## config.mk

```make
export PLATFORM = asap7
export DESIGN_NAME = apb_completer_regbank_flat
export DESIGN_NICKNAME = d
export VERILOG_FILES = /design/src/rtl/apb_pkg.sv /design/src/rtl/apb_if.sv /design/src/rtl/apb_regbank.sv /design/src/rtl/apb_completer_regbank.sv /design/src/flat_wrapper.sv
export SDC_FILE = /design/constraint.sdc
export NUM_CORES = 1
export LEC_CHECK = 0
export BUFFER_PORTS_ARGS = -buffer_cell BUFx2_ASAP7_75t_R
export CAP_MARGIN = 20
export CORE_UTILIZATION = 55
export CORNER = BC
export CTS_BUF_LIST = BUFx8_ASAP7_75t_R
export DETAILED_ROUTE_END_ITERATION = 12
export GPL_TIMING_DRIVEN = 0
export HOLD_SLACK_MARGIN = 3.0
export PLACE_DENSITY = 0.77
export SLEW_MARGIN = 5
export SYNTH_ARGS = -nofsm -noshare
export SYNTH_HDL_FRONTEND = slang
export SYNTH_SLANG_ARGS = --single-unit
```

## constraint.sdc

```tcl
# times in ps, capacitances in fF
create_clock -name PCLK -period 210 [get_ports PCLK]
set_input_delay 21 -clock PCLK [delete_from_list [all_inputs] [get_ports PCLK]]
set_output_delay 21 -clock PCLK [all_outputs]
set_load 1 [all_outputs]
```

## src/rtl/apb_pkg.sv

```systemverilog
// Shared APB types and constants for the completer register bank.
// Holds FSM states, default widths, ID value and wait-state bounds.
package apb_pkg;

    typedef enum logic {
        IDLE,
        ACCESS
    } state_t;

    localparam int APB_DATA_W = 8;
    localparam int APB_ADDR_W = 9;

    localparam logic [7:0] ID_VALUE_DEF = 8'h5A;

    localparam int WAIT_MAX = 15;
    localparam int CNT_W    = 4;

endpackage

```

## src/rtl/apb_if.sv

```systemverilog
// APB bus bundle between requester and completer.
// Clock and reset are kept as plain ports on the modules.
interface apb_if
    import apb_pkg::*;
#(
    parameter int ADDR_W = APB_ADDR_W,
    parameter int DATA_W = APB_DATA_W
);

    logic              PSEL;
    logic              PENABLE;
    logic              PWRITE;
    logic [ADDR_W-1:0] PADDR;
    logic [DATA_W-1:0] PWDATA;
    logic              PREADY;
    logic [DATA_W-1:0] PRDATA;
    logic              PSLVERR;

    modport master (
        output PSEL,
        output PENABLE,
        output PWRITE,
        output PADDR,
        output PWDATA,
        input  PREADY,
        input  PRDATA,
        input  PSLVERR
    );

    modport slave (
        input  PSEL,
        input  PENABLE,
        input  PWRITE,
        input  PADDR,
        input  PWDATA,
        output PREADY,
        output PRDATA,
        output PSLVERR
    );

endinterface

```

## src/rtl/apb_regbank.sv

```systemverilog
// Register array behind the APB completer: entry 0 is a fixed ID,
// the rest are read/write with synchronous clear.
module apb_regbank
    import apb_pkg::*;
#(
    parameter int                NUM_REGS = 16,
    parameter int                DATA_W   = APB_DATA_W,
    parameter logic [DATA_W-1:0] ID_VALUE = DATA_W'(ID_VALUE_DEF),
    localparam int               IDX_W    = $clog2(NUM_REGS)
) (
    input  logic              clk,
    input  logic              rst,
    input  logic              we,
    input  logic [IDX_W-1:0]  widx,
    input  logic [DATA_W-1:0] wdata,
    input  logic [IDX_W-1:0]  ridx,
    output logic [DATA_W-1:0] rdata
);

    // Index 0 has no storage; it is the hardwired ID.
    logic [DATA_W-1:0] regs [1:NUM_REGS-1];

    always_ff @(posedge clk) begin
        for (int i = 1; i < NUM_REGS; i++) begin
            if (rst) begin
                regs[i] <= '0;
            end else if (we && widx == IDX_W'(i)) begin
                regs[i] <= wdata;
            end
        end
    end

    always_comb begin
        rdata = ID_VALUE;
        for (int i = 1; i < NUM_REGS; i++) begin
            if (ridx == IDX_W'(i)) begin
                rdata = regs[i];
            end
        end
    end

endmodule

```

## src/rtl/apb_completer_regbank.sv

```systemverilog
// APB completer: setup/access FSM with fixed wait states, error
// decode for out-of-range and ID writes, and a register bank.
module apb_completer_regbank
    import apb_pkg::*;
#(
    parameter int                DATA_W      = APB_DATA_W,
    parameter int                ADDR_W      = APB_ADDR_W,
    parameter int                NUM_REGS    = 16,
    parameter int                WAIT_STATES = 2,
    parameter logic [DATA_W-1:0] ID_VALUE    = DATA_W'(ID_VALUE_DEF)
) (
    input  logic PCLK,
    input  logic PRESET,
    apb_if.slave bus
);

    localparam int IDX_W = $clog2(NUM_REGS);

    state_t            state_q;
    state_t            state_d;
    logic [CNT_W-1:0]  cnt_q;
    logic [CNT_W-1:0]  cnt_d;
    logic [IDX_W-1:0]  idx_q;
    logic              write_q;
    logic [DATA_W-1:0] wdata_q;
    logic              err_q;

    logic              ld;
    logic              ready;
    logic              we;
    logic [IDX_W-1:0]  idx_in;
    logic              range_err;
    logic              err_in;
    logic [DATA_W-1:0] rdata;

    // The top address bit is the slave select and takes no part here.
    assign idx_in    = bus.PADDR[IDX_W-1:0];
    assign range_err = |bus.PADDR[ADDR_W-2:IDX_W];
    assign err_in    = range_err || (bus.PWRITE && idx_in == '0);

    always_ff @(posedge PCLK) begin
        if (PRESET) begin
            state_q <= IDLE;
            cnt_q   <= '0;
            idx_q   <= '0;
            write_q <= 1'b0;
            wdata_q <= '0;
            err_q   <= 1'b0;
        end else begin
            state_q <= state_d;
            cnt_q   <= cnt_d;
            if (ld) begin
                idx_q   <= idx_in;
                write_q <= bus.PWRITE;
                wdata_q <= bus.PWDATA;
                err_q   <= err_in;
            end
        end
    end

    always_comb begin
        state_d = state_q;
        cnt_d   = cnt_q;
        ld      = 1'b0;
        ready   = 1'b0;
        we      = 1'b0;
        unique case (state_q)
            IDLE: begin
                // PSEL with PENABLE already high is not a setup phase.
                if (bus.PSEL && !bus.PENABLE) begin
                    ld      = 1'b1;
                    cnt_d   = CNT_W'(WAIT_STATES);
                    state_d = ACCESS;
                end
            end
            ACCESS: begin
                if (!bus.PSEL || !bus.PENABLE) begin
                    state_d = IDLE;
                end else if (cnt_q != '0) begin
                    cnt_d = cnt_q - 1'b1;
                end else begin
                    ready   = 1'b1;
                    we      = write_q && !err_q;
                    state_d = IDLE;
                end
            end
            default: state_d = IDLE;
        endcase
    end

    apb_regbank #(
        .NUM_REGS (NUM_REGS),
        .DATA_W   (DATA_W),
        .ID_VALUE (ID_VALUE)
    ) u_regbank (
        .clk   (PCLK),
        .rst   (PRESET),
        .we    (we),
        .widx  (idx_q),
        .wdata (wdata_q),
        .ridx  (idx_q),
        .rdata (rdata)
    );

    assign bus.PREADY  = ready;
    assign bus.PRDATA  = (ready && !write_q && !err_q) ? rdata : '0;
    assign bus.PSLVERR = ready && err_q;

endmodule

```

## src/flat_wrapper.sv

```systemverilog
// flat-port wrapper written by rule: the top's interface ports become plain ports
module apb_completer_regbank_flat import apb_pkg::*;
#(
    parameter int                DATA_W      = APB_DATA_W,
    parameter int                ADDR_W      = APB_ADDR_W,
    parameter int                NUM_REGS    = 16,
    parameter int                WAIT_STATES = 2,
    parameter logic [DATA_W-1:0] ID_VALUE    = DATA_W'(ID_VALUE_DEF)
)
  (PCLK, PRESET, bus_PSEL, bus_PENABLE, bus_PWRITE, bus_PADDR, bus_PWDATA, bus_PREADY, bus_PRDATA, bus_PSLVERR);
  apb_if #(.ADDR_W(ADDR_W), .DATA_W(DATA_W)) bus_i ();
  input  logic PCLK;
  input  logic PRESET;
  input wire logic [$bits(bus_i.PSEL)-1:0] bus_PSEL;
  input wire logic [$bits(bus_i.PENABLE)-1:0] bus_PENABLE;
  input wire logic [$bits(bus_i.PWRITE)-1:0] bus_PWRITE;
  input wire logic [$bits(bus_i.PADDR)-1:0] bus_PADDR;
  input wire logic [$bits(bus_i.PWDATA)-1:0] bus_PWDATA;
  output wire logic [$bits(bus_i.PREADY)-1:0] bus_PREADY;
  output wire logic [$bits(bus_i.PRDATA)-1:0] bus_PRDATA;
  output wire logic [$bits(bus_i.PSLVERR)-1:0] bus_PSLVERR;
  assign bus_i.PSEL = bus_PSEL;
  assign bus_i.PENABLE = bus_PENABLE;
  assign bus_i.PWRITE = bus_PWRITE;
  assign bus_i.PADDR = bus_PADDR;
  assign bus_i.PWDATA = bus_PWDATA;
  assign bus_PREADY = bus_i.PREADY;
  assign bus_PRDATA = bus_i.PRDATA;
  assign bus_PSLVERR = bus_i.PSLVERR;
  apb_completer_regbank #(.DATA_W(DATA_W), .ADDR_W(ADDR_W), .NUM_REGS(NUM_REGS), .WAIT_STATES(WAIT_STATES), .ID_VALUE(ID_VALUE)) u_core (.PCLK(PCLK), .PRESET(PRESET), .bus(bus_i));
endmodule
```

==> results of run 1 <==
## state kept, by name, indices dropped and copies added (netlist names)
signal	cells
u_core.u_regbank.regs	120
u_core.wdata_q	8
u_core.cnt_q	4
u_core.idx_q	4
u_core.err_q	1
u_core.state_q	1
u_core.write_q	1
## per-layer routing
| layer | vias up | global-route usage, % | part of all wire [%] |
|---|---|---|---|
| M1 | 2810 | - | - |
| M2 | 4227 | 29.5 | 34 |
| M3 | 694 | 26.0 | 49 |
| M4 | 87 | 4.52 | 14 |
| M5 | 2 | 2.73 | 2.5 |
| M6 | 2 | 0 | 0 |
| M7 | - | 0 | 0.040 |
## final cells by class
class / count / area (um2)
Multi-Input combinational cell: 486 / 53.2
Sequential cell: 139 / 40.5
Tap cell: 98 / 2.86
Clock inverter: 12 / 0.948
Inverter: 37 / 1.76
Clock buffer: 18 / 3.15
Timing Repair Buffer: 82 / 7.90
Fill cell: 774 / 58.7
Buffer: 57 / 6.69
## timing repair
action / in CTS / in global routing
hold buffers: 2 / 0
cloned: 6 / 6
pin swaps: 41 / 18
resized for setup: 77 / 35
endpoints found under the hold margin: 2 / 0
setup buffers: 32 / 10
endpoints found under the setup margin: 119 / 106
## critical path, cell delays in order, from the launching register on
cell and delay, ps:
DFFHQNx1 38, BUFx6f 18, BUFx4f 20, AND2x2 17, AO21x1 18, AND3x1 13, OA33x2 28, OR4x1 29
AOI221x1 12, BUFx2 16
## cells by family (layout without fill, tap and decap cells)
kind of cell | Yosys count | count (layout) | share of synthesized area (%)
and+or+nand+nor | 241 | 245 | 22.2
DFF | 139 | 139 | 41.4
buffers and inverters | 104 | 206 | 7.34
AOI/OAI and AO/OA | 241 | 241 | 29.1
## through the flow
| stage | TNS [ps] | total power, W |
|---|---|---|
| floorplan | -5.73 | 0.00120 |
| global placement | -983 | 0.00125 |
| detailed placement | -1232 | 0.00125 |
| CTS | -747 | 0.00206 |
| global route | -1336 | 0.00211 |
| finish | -909 | 0.00207 |
## worst paths after layout
check / from / endpoint / slack, ps / cells after the start
min: bus_PWRITE / u_core.write_q / 8 / 4
max reg2reg: u_core.state_q / u_core.u_regbank.regs[0][74] / -13 / 10
max: u_core.idx_q[0] / bus_PRDATA[1] / -71 / 9
min reg2reg: u_core.u_regbank.regs[0][41] / u_core.u_regbank.regs[0][41] / 54 / 2
## power by group
group / internal, W / switching [W]
Sequential: 0.00101 / 0.00000657
Clock: 0.000417 / 0.000407
Combinational: 0.000102 / 0.000133
Total: 0.00153 / 0.000546
## cell usage in the layout (no fill, tap or decap), types with 2 or more instances in the layout
cell and n:
OA211x2 145, DFFHQNx1 138, NAND2x1 113, BUFx2 57, BUFx3 37, INVx1 34
AO21x1 33, BUFx6f 29, NAND2x2 26, OR2x2 20, OR3x1 19, AND3x1 18
BUFx8 18, AND2x2 17, OA21x2 15, OA22x2 11, AO32x1 10, BUFx12f 8
AO221x1 7, AOI221x1 6, AND2x4 5, OR4x1 5, INVx2 4, BUFx4f 4
INVx5 4, OR3x2 4, OA222x2 4, OAI22x1 4, INVx3 4, BUFx4 4
AND4x1 3, NOR2x1 3, OR2x6 3, AND4x2 2, INVx4 2, AND3x4 2
==> run_results.csv, run 1 <==
group,metric,value,unit
global_routing,grt_pass1_wl,3.68,mm
global_routing,grt_max_degree,17,
final_layout,diodes,0,
timing,slew_violations,0,
place,io_buffers,30,
logic_synthesis,postSynthCellCount,725,
logic_synthesis,syn_area,98.0,um2
timing,rsz0062_at_grt,"yes",
timing,setup_violations,74,
timing,worst_clock_skew,3.86,ps
die,ios,32,
logic_synthesis,synth_common_cells,"OA211x2, DFFHQNx1, NAND2x1",
drt,m2_length,859,um
logic_synthesis,synth_area_per_cell,0.135,um2
die,num_rows,49,
critical_path,crit_path_start_kind,"register",
drt,dr.pass1.iters,4,
logic_synthesis,yosys_warnings,2,
die,dieWidth,15.3,um
drt,vias,7822,
outcome,violations,"negative setup slack",
drt,route.m3.wl,1.24,mm
drt,routed_via_density,8.42,
critical_path,cp-end-kind,"primary output",
timing,hold_viol_final,0,
clock_network,cts_buffers,17,
global_routing,globalRouteOverflowTotal,0,
power_and_ir_drop,powerDensity,17700,mW/mm2
clock_network,clk_latency,49,ps
timing,timing.final.ws_setup,-70.6,ps
drt,wl_m4,366,um
die,dieArea,236,um2
logic_synthesis,synth.distinct_cells,39,
logic_synthesis,synth_flop_cell,"DFFHQNx1",
clock_network,cts_max_level,4,
logic_synthesis,synth_most_common_cell,"OA211x2",
final_layout,stdcell_area,117,um2
die,die_h,15.3,um
drt,first_iter_violations,224,
clock_network,clockBufferDepth,2,
logic_synthesis,synth-seq-cells,139,
logic_synthesis,synth.net_count,747,
timing,slew_headroom,81.7,%
global_routing,first_global_vias,6763,
place,placed_cell_area,104,um2
final_layout,final_nets,842,
min_path,hp-class,"input port to register",
place,place_ws,-33.1,ps
die,core,176,um2
outcome,status,"finished with violations",
final_layout,stdcell_count,929,
logic_synthesis,synthArstFlopShare,0,%
place,hpwl,1.74,mm
timing,worst_hold_slack,7.65,ps
timing,period_needed,281,ps
place,dp_cells,853,
clock_network,cts_sinks,139,
timing,worstMarginPinSlew,58.4,ps
logic_synthesis,ys_top_cells_by_area,"DFFHQNx1, OA211x2, NAND2x1, BUFx2, AO21x1",
drt,totalWireLength,2.53,mm
global_routing,track_usage,12.9,%
flow_run,max_cap_viol_count,0,
final_layout,final_core_util,66.6,%
final_layout,syn_to_final_growth,19.4,%
drt,route.detailed.drc,0,
critical_path,critPathArrivalTime,260,ps
timing,period_share,134,%
drt,wl_per_cell,2.72,um
critical_path,required,189,ps
timing,clock.fmax,3560,MHz
final_layout,drive_gt1_share,52.2,%
clock_network,clockRootBuffer,"BUFx8",
critical_path,path_class,"register to primary output",
clock_network,cts_tree,"built",
power_and_ir_drop,leakage,90.1,nW
logic_synthesis,ys_seq_area_share,41.4,%
die,start_util,55.8,%
place,gp_congestion,0.655,
drt,drtAntennaViolNets,0,
clock_network,path_clk_slew,14,ps
logic_synthesis,yosysTopAreaCellShare,41.4,%
critical_path,worst-path-max-fanout,10,
logic_synthesis,post-synth-top-area-cell,"DFFHQNx1",
power_and_ir_drop,ir_worst_vdd,0.00554,V
(Power assumes the default switching activity.)
==> run 2: changes to the inputs <==
SETUP_SLACK_MARGIN = 2.0   (was not set)
clock period = 240 ps   (was 210 ps; I/O delays follow)
==> run 2 against run 1 <==
- the flow still finishes with violations (negative setup slack)
- sequential share of layout area grew 2.1 points
- sequential power shrank 13%
- clock-buffer cell count is the same
==> run_results.csv, run 2 (synthesis results as in run 1) <==
group,metric,value,unit
timing,rsz0062_at_grt,"yes",
min_path,hp-class,"input port to register",
global_routing,grt_max_degree,17,
place,hpwl,1.74,mm
critical_path,crit_path_start_kind,"register",
clock_network,clockBufferDepth,2,
global_routing,first_global_vias,6811,
power_and_ir_drop,leakage,79.3,nW
final_layout,final_cell_mix,"OA211x2, DFFHQNx1, NAND2x1",
timing,timing.final.ws_setup,-39.8,ps
final_layout,top_register,"u_core.u_regbank.regs",
clock_network,clockRootBuffer,"BUFx8",
drt,vias,7648,
die,dieWidth,15.3,um
power_and_ir_drop,powerDensity,16300,mW/mm2
place,place_ws,-14.5,ps
final_layout,syn_to_final_growth,12.7,%
die,die_h,15.3,um
die,num_rows,49,
final_layout,largest_reg_flops,120,
drt,wl_per_cell,2.76,um
timing,worst_clock_skew,3.66,ps
timing,clock.fmax,3570,MHz
drt,dr.pass1.iters,5,
die,ios,32,
min_path,hp-start,"PRESET",
clock_network,cts_max_level,4,
critical_path,required,216,ps
place,io_buffers,30,
timing,period_share,117,%
die,dieArea,236,um2
clock_network,path_clk_slew,13,ps
final_layout,num-fill-cells,849,
clock_network,cts_sinks,139,
global_routing,globalRouteOverflowTotal,0,
final_layout,drive_gt1_share,48.0,%
timing,worstMarginPinSlew,60.1,ps
flow_run,max_cap_viol_count,0,
critical_path,critPathLaunch,"u_core.idx_q[3]",
clock_network,cts_tree,"built",
power_and_ir_drop,ir_worst_vdd,0.00675,V
global_routing,track_usage,12.9,%
critical_path,cp-end-kind,"primary output",
clock_network,cts_buffers,17,
final_layout,final_common_cell,"OA211x2",
outcome,violations,"negative setup slack",
final_layout,final_nets,814,
drt,first_iter_violations,265,
drt,totalWireLength,2.49,mm
timing,setup_violations,9,
power_and_ir_drop,power,0.00180,W
critical_path,path_class,"register to primary output",
place,placed_cell_area,103,um2
final_layout,diodes,0,
timing,slew_violations,0,
final_layout,stdcell_area,110,um2
drt,routed_via_density,8.48,
global_routing,grt_pass1_wl,3.68,mm
critical_path,worst-path-max-fanout,7,
clock_network,clk_latency,48,ps
critical_path,critPathArrivalTime,256,ps
timing,hold_viol_final,0,
place,gp_congestion,0.626,
timing,slew_headroom,81.2,%
critical_path,r2r_start,"u_core.state_q",
outcome,status,"finished with violations",
drt,drtAntennaViolNets,0,
timing,period_needed,280,ps
final_layout,reg.largest.list,"u_core.u_regbank.regs x120, u_core.wdata_q x8",
die,core,176,um2
final_layout,final_core_util,62.8,%
drt,route.detailed.drc,0,
die,start_util,55.8,%
[run 2: changes by cell type in the layout (fill, tap and decap cells not counted), moves of 4 or more]
cell and change:
BUFx12f -5, BUFx4 -4, BUFx6f -21, NAND2x2 -23, NAND2x1 +20, INVx2 +5, BUFx2 +4
[run 2: area by class of cell]
type / count / area (um2) / share of cell area (%)
Clock buffer: 18 / 3.15 / 2.85
Buffer: 67 / 6.40 / 5.80
Timing Repair Buffer: 48 / 3.94 / 3.56
Tap cell: 98 / 2.86 / 2.59
Sequential cell: 139 / 40.5 / 36.7
Multi-Input combinational cell: 482 / 50.9 / 46.0
Inverter: 37 / 1.75 / 1.58
Clock inverter: 13 / 0.948 / 0.858
[run 2: routing by layer]
metal | global-route usage [%] | vias to the layer above | wire length (um)
M7 | 0 | - | 0
M6 | 0 | 0 | 0
M5 | 3.05 | 0 | 84
M4 | 4.28 | 75 | 345
M3 | 25.7 | 695 | 1200
M2 | 29.7 | 4127 | 860
M1 | - | 2751 | -
[run 2: what timing repair did]
action                                  in CTS  in global routing
endpoints found under the setup margin      10                 24
gates resized for setup                     39                 16
hold endpoints to repair                     2                  0
cloned                                       1                  1
hold buffers                                 2                  0
pin swaps                                   10                  6
setup buffers                               11                  3
[run 2: final timing paths]
path                                       end  slack [ps]  cells past startpoint
setup / recovery                 bus_PRDATA[5]         -40                      8
hold / removal                 u_core.cnt_q[3]           6                      4
setup reg to reg  u_core.u_regbank.regs[0][86]        -0.7                      8
hold reg to reg   u_core.u_regbank.regs[0][43]          53                      2
[run 2: report_power, final]
| part | switching [W] | total [W] | internal [W] |
|---|---|---|---|
| combinational | 0.000114 | 0.000202 | 0.0000882 |
| sequential | 0.00000532 | 0.000888 | 0.000883 |
| clock | 0.000352 | 0.000714 | 0.000362 |
| total | 0.000471 | 0.00180 | 0.00133 |
[run 2: metrics by stage]
| step | hold slack (ps) | std cells | TNS, ps |
|---|---|---|---|
| 2_1_floorplan | 20.7 | 725 | 0 |
| 3_3_place_gp | 36.4 | 853 | -62.0 |
| 3_5_place_dp | 36.5 | 853 | -69.9 |
| 4_1_cts | 4.51 | 898 | -272 |
| 5_1_grt | 3.68 | 902 | -361 |
| 6_report | 5.59 | 902 | -287 |
[run 2: critical path, cell delays in order (launching register included)]
cell      delay, ps
DFFHQNx1         34
BUFx3            21
OR2x6            25
OR3x2            31
OR2x2            19
OA211x2          25
AO221x1          24
AOI221x1         12
BUFx3            15
==> run 3: changes to the inputs <==
SKIP_LAST_GASP = 1   (was not set)
==> run 3 against run 2 <==
- combinational power decreased by 2%
- worst setup slack better by 0.69 ps
- clock-buffer cell count is the same
- final cell count down 0.22%
- critical endpoint unchanged
- clock power barely moved
- routed wire length fell by 0.52%
- maximum frequency rose by 0.25%
- sequential cell count unchanged
- register-to-register slack worse by 2 ps
- critical path type unchanged
- the flow still finishes with violations (negative setup slack)
==> run_results.csv, run 3 (synthesis results as in run 1) <==
group,metric,value,unit
min_path,hp-start,"PRESET",
global_routing,m2_usage,29.5,%
flow_run,max_cap_viol_count,0,
timing,worstMarginPinSlew,61.2,ps
drt,vias,7577,
final_layout,diodes,0,
die,dieArea,236,um2
final_layout,final_core_util,62.5,%
outcome,status,"finished with violations",
clock_network,cts_buffers,17,
die,ios,32,
place,hpwl,1.74,mm
final_layout,stdcell_area,110,um2
outcome,violations,"negative setup slack",
timing,slew_headroom,80.9,%
global_routing,first_global_vias,6818,
final_layout,top_register,"u_core.u_regbank.regs",
final_layout,largest_reg_flops,120,
drt,route.detailed.drc,0,
drt,dr.pass1.iters,4,
timing,timing.final.ws_setup,-39.1,ps
global_routing,track_usage,12.9,%
clock_network,clockRootBuffer,"BUFx8",
final_layout,reg.largest.list,"u_core.u_regbank.regs x120, u_core.wdata_q x8",
final_layout,syn_to_final_growth,12.1,%
final_layout,multiInputGateArea,50.7,um2
die,dieWidth,15.3,um
critical_path,cp-end-kind,"primary output",
global_routing,grt_pass1_wl,3.67,mm
place,dp_cells,853,
critical_path,critPathLaunch,"u_core.idx_q[3]",
place,io_buffers,30,
critical_path,crit_path_start_kind,"register",
drt,routed_via_density,8.42,
critical_path,r2r_cells,8,
critical_path,crit_end,"bus_PRDATA[5]",
timing,period_needed,279,ps
critical_path,r2r_start,"u_core.state_q",
final_layout,ff_latch_area,40.5,um2
global_routing,use_m3,25.7,%
final_layout,final_nets,812,
timing,slew_violations,0,
drt,drtAntennaViolNets,0,
drt,wl_per_cell,2.76,um
min_path,hp-class,"input port to register",
timing,setup_violations,12,
timing,hold_viol_final,0,
die,num_rows,49,
timing,rsz0062_at_grt,"yes",
global_routing,grt_busiest_layer,"M2",
place,placed_cell_area,103,um2
drt,first_iter_violations,238,
clock_network,clk_latency,49,ps
clock_network,clockBufferDepth,2,
global_routing,grt_max_degree,17,
timing,worst_hold_slack,4.98,ps
critical_path,reg2reg_to,"u_core.u_regbank.regs[0][86]",
die,core,176,um2
timing,period_share,116,%
clock_network,cts_max_level,4,
final_layout,final_cell_mix,"OA211x2, DFFHQNx1, NAND2x1",
final_layout,stdcell_count,900,
timing,clock.fmax,3580,MHz
critical_path,required,216,ps
drt,totalWireLength,2.48,mm
power_and_ir_drop,powerDensity,16400,mW/mm2
place,place_ws,-14.5,ps
place,gp_congestion,0.626,
critical_path,path_class,"register to primary output",
clock_network,cts_tree,"built",
final_layout,final_common_cell,"OA211x2",
critical_path,worst-path-max-fanout,7,
critical_path,critPathArrivalTime,255,ps
die,die_h,15.3,um
final_layout,drive_gt1_share,47.8,%
timing,worst_clock_skew,3.80,ps
die,start_util,55.8,%
power_and_ir_drop,leakage,78.3,nW
clock_network,cts_sinks,139,
global_routing,grtUsagem4,4.62,%
clock_network,path_clk_slew,13,ps
final_layout,num-fill-cells,856,
global_routing,globalRouteOverflowTotal,0,
critical_path,rrSetupSlack,-3,ps
power_and_ir_drop,ir_worst_vdd,0.00674,V
-- run 3: how the worst min path moves through the flow --
| stage | endpoint | slack, ps | cells after the start |
|---|---|---|---|
| final | u_core.cnt_q[3] | 5 | 4 |
| after global routing | u_core.cnt_q[3] | 4 | 4 |
| after CTS | u_core.cnt_q[3] | 5 | 4 |
| after detailed placement | u_core.cnt_q[1] | 36 | 2 |
| after global placement | u_core.cnt_q[1] | 36 | 2 |
| after floorplan | u_core.cnt_q[1] | 21 | 1 |
-- run 3: where the power goes --
part	switching, W	internal [W]
clock	0.000352	0.000362
combinational	0.000112	0.0000848
sequential	0.00000531	0.000883
-- run 3: critical path, stage by stage, from the launching register on --
cell      delay [ps]
DFFHQNx1          34
BUFx3             21
OR2x6             25
OR3x2             30
OR2x2             19
OA211x2           25
AO221x1           25
AOI221x1          12
BUFx3             15
-- run 3: metrics by stage --
step	power, W	TNS, ps
detailed placement	0.00109	-69.9
global placement	0.00109	-62.0
CTS	0.00179	-277
global route	0.00183	-364
floorplan	0.00105	0
finish	0.00180	-291
-- run 3: cell type report --
type	instances	share of cell area, %
Timing Repair Buffer	46	3.24
Multi-Input combinational cell	482	46.2
Inverter	37	1.57
Clock buffer	18	2.87
Tap cell	98	2.60
Buffer	67	5.72
Clock inverter	13	0.863
Sequential cell	139	36.9
-- run 3: layer usage --
layer  wire length, um  vias up
M7                   0        -
M3                1210      647
M1                   -     2747
M2                 844     4094
M5                  71        0
M6                   0        0
M4                 352       89
-- run 3: what timing repair did --
action,4_1_cts,5_1_grt
setup buffers,11,1
resized for setup,34,8
endpoints found under the hold margin,2,0
setup endpoints to repair,10,24
hold buffers,2,0
cloned,1,1
pin swaps,10,4
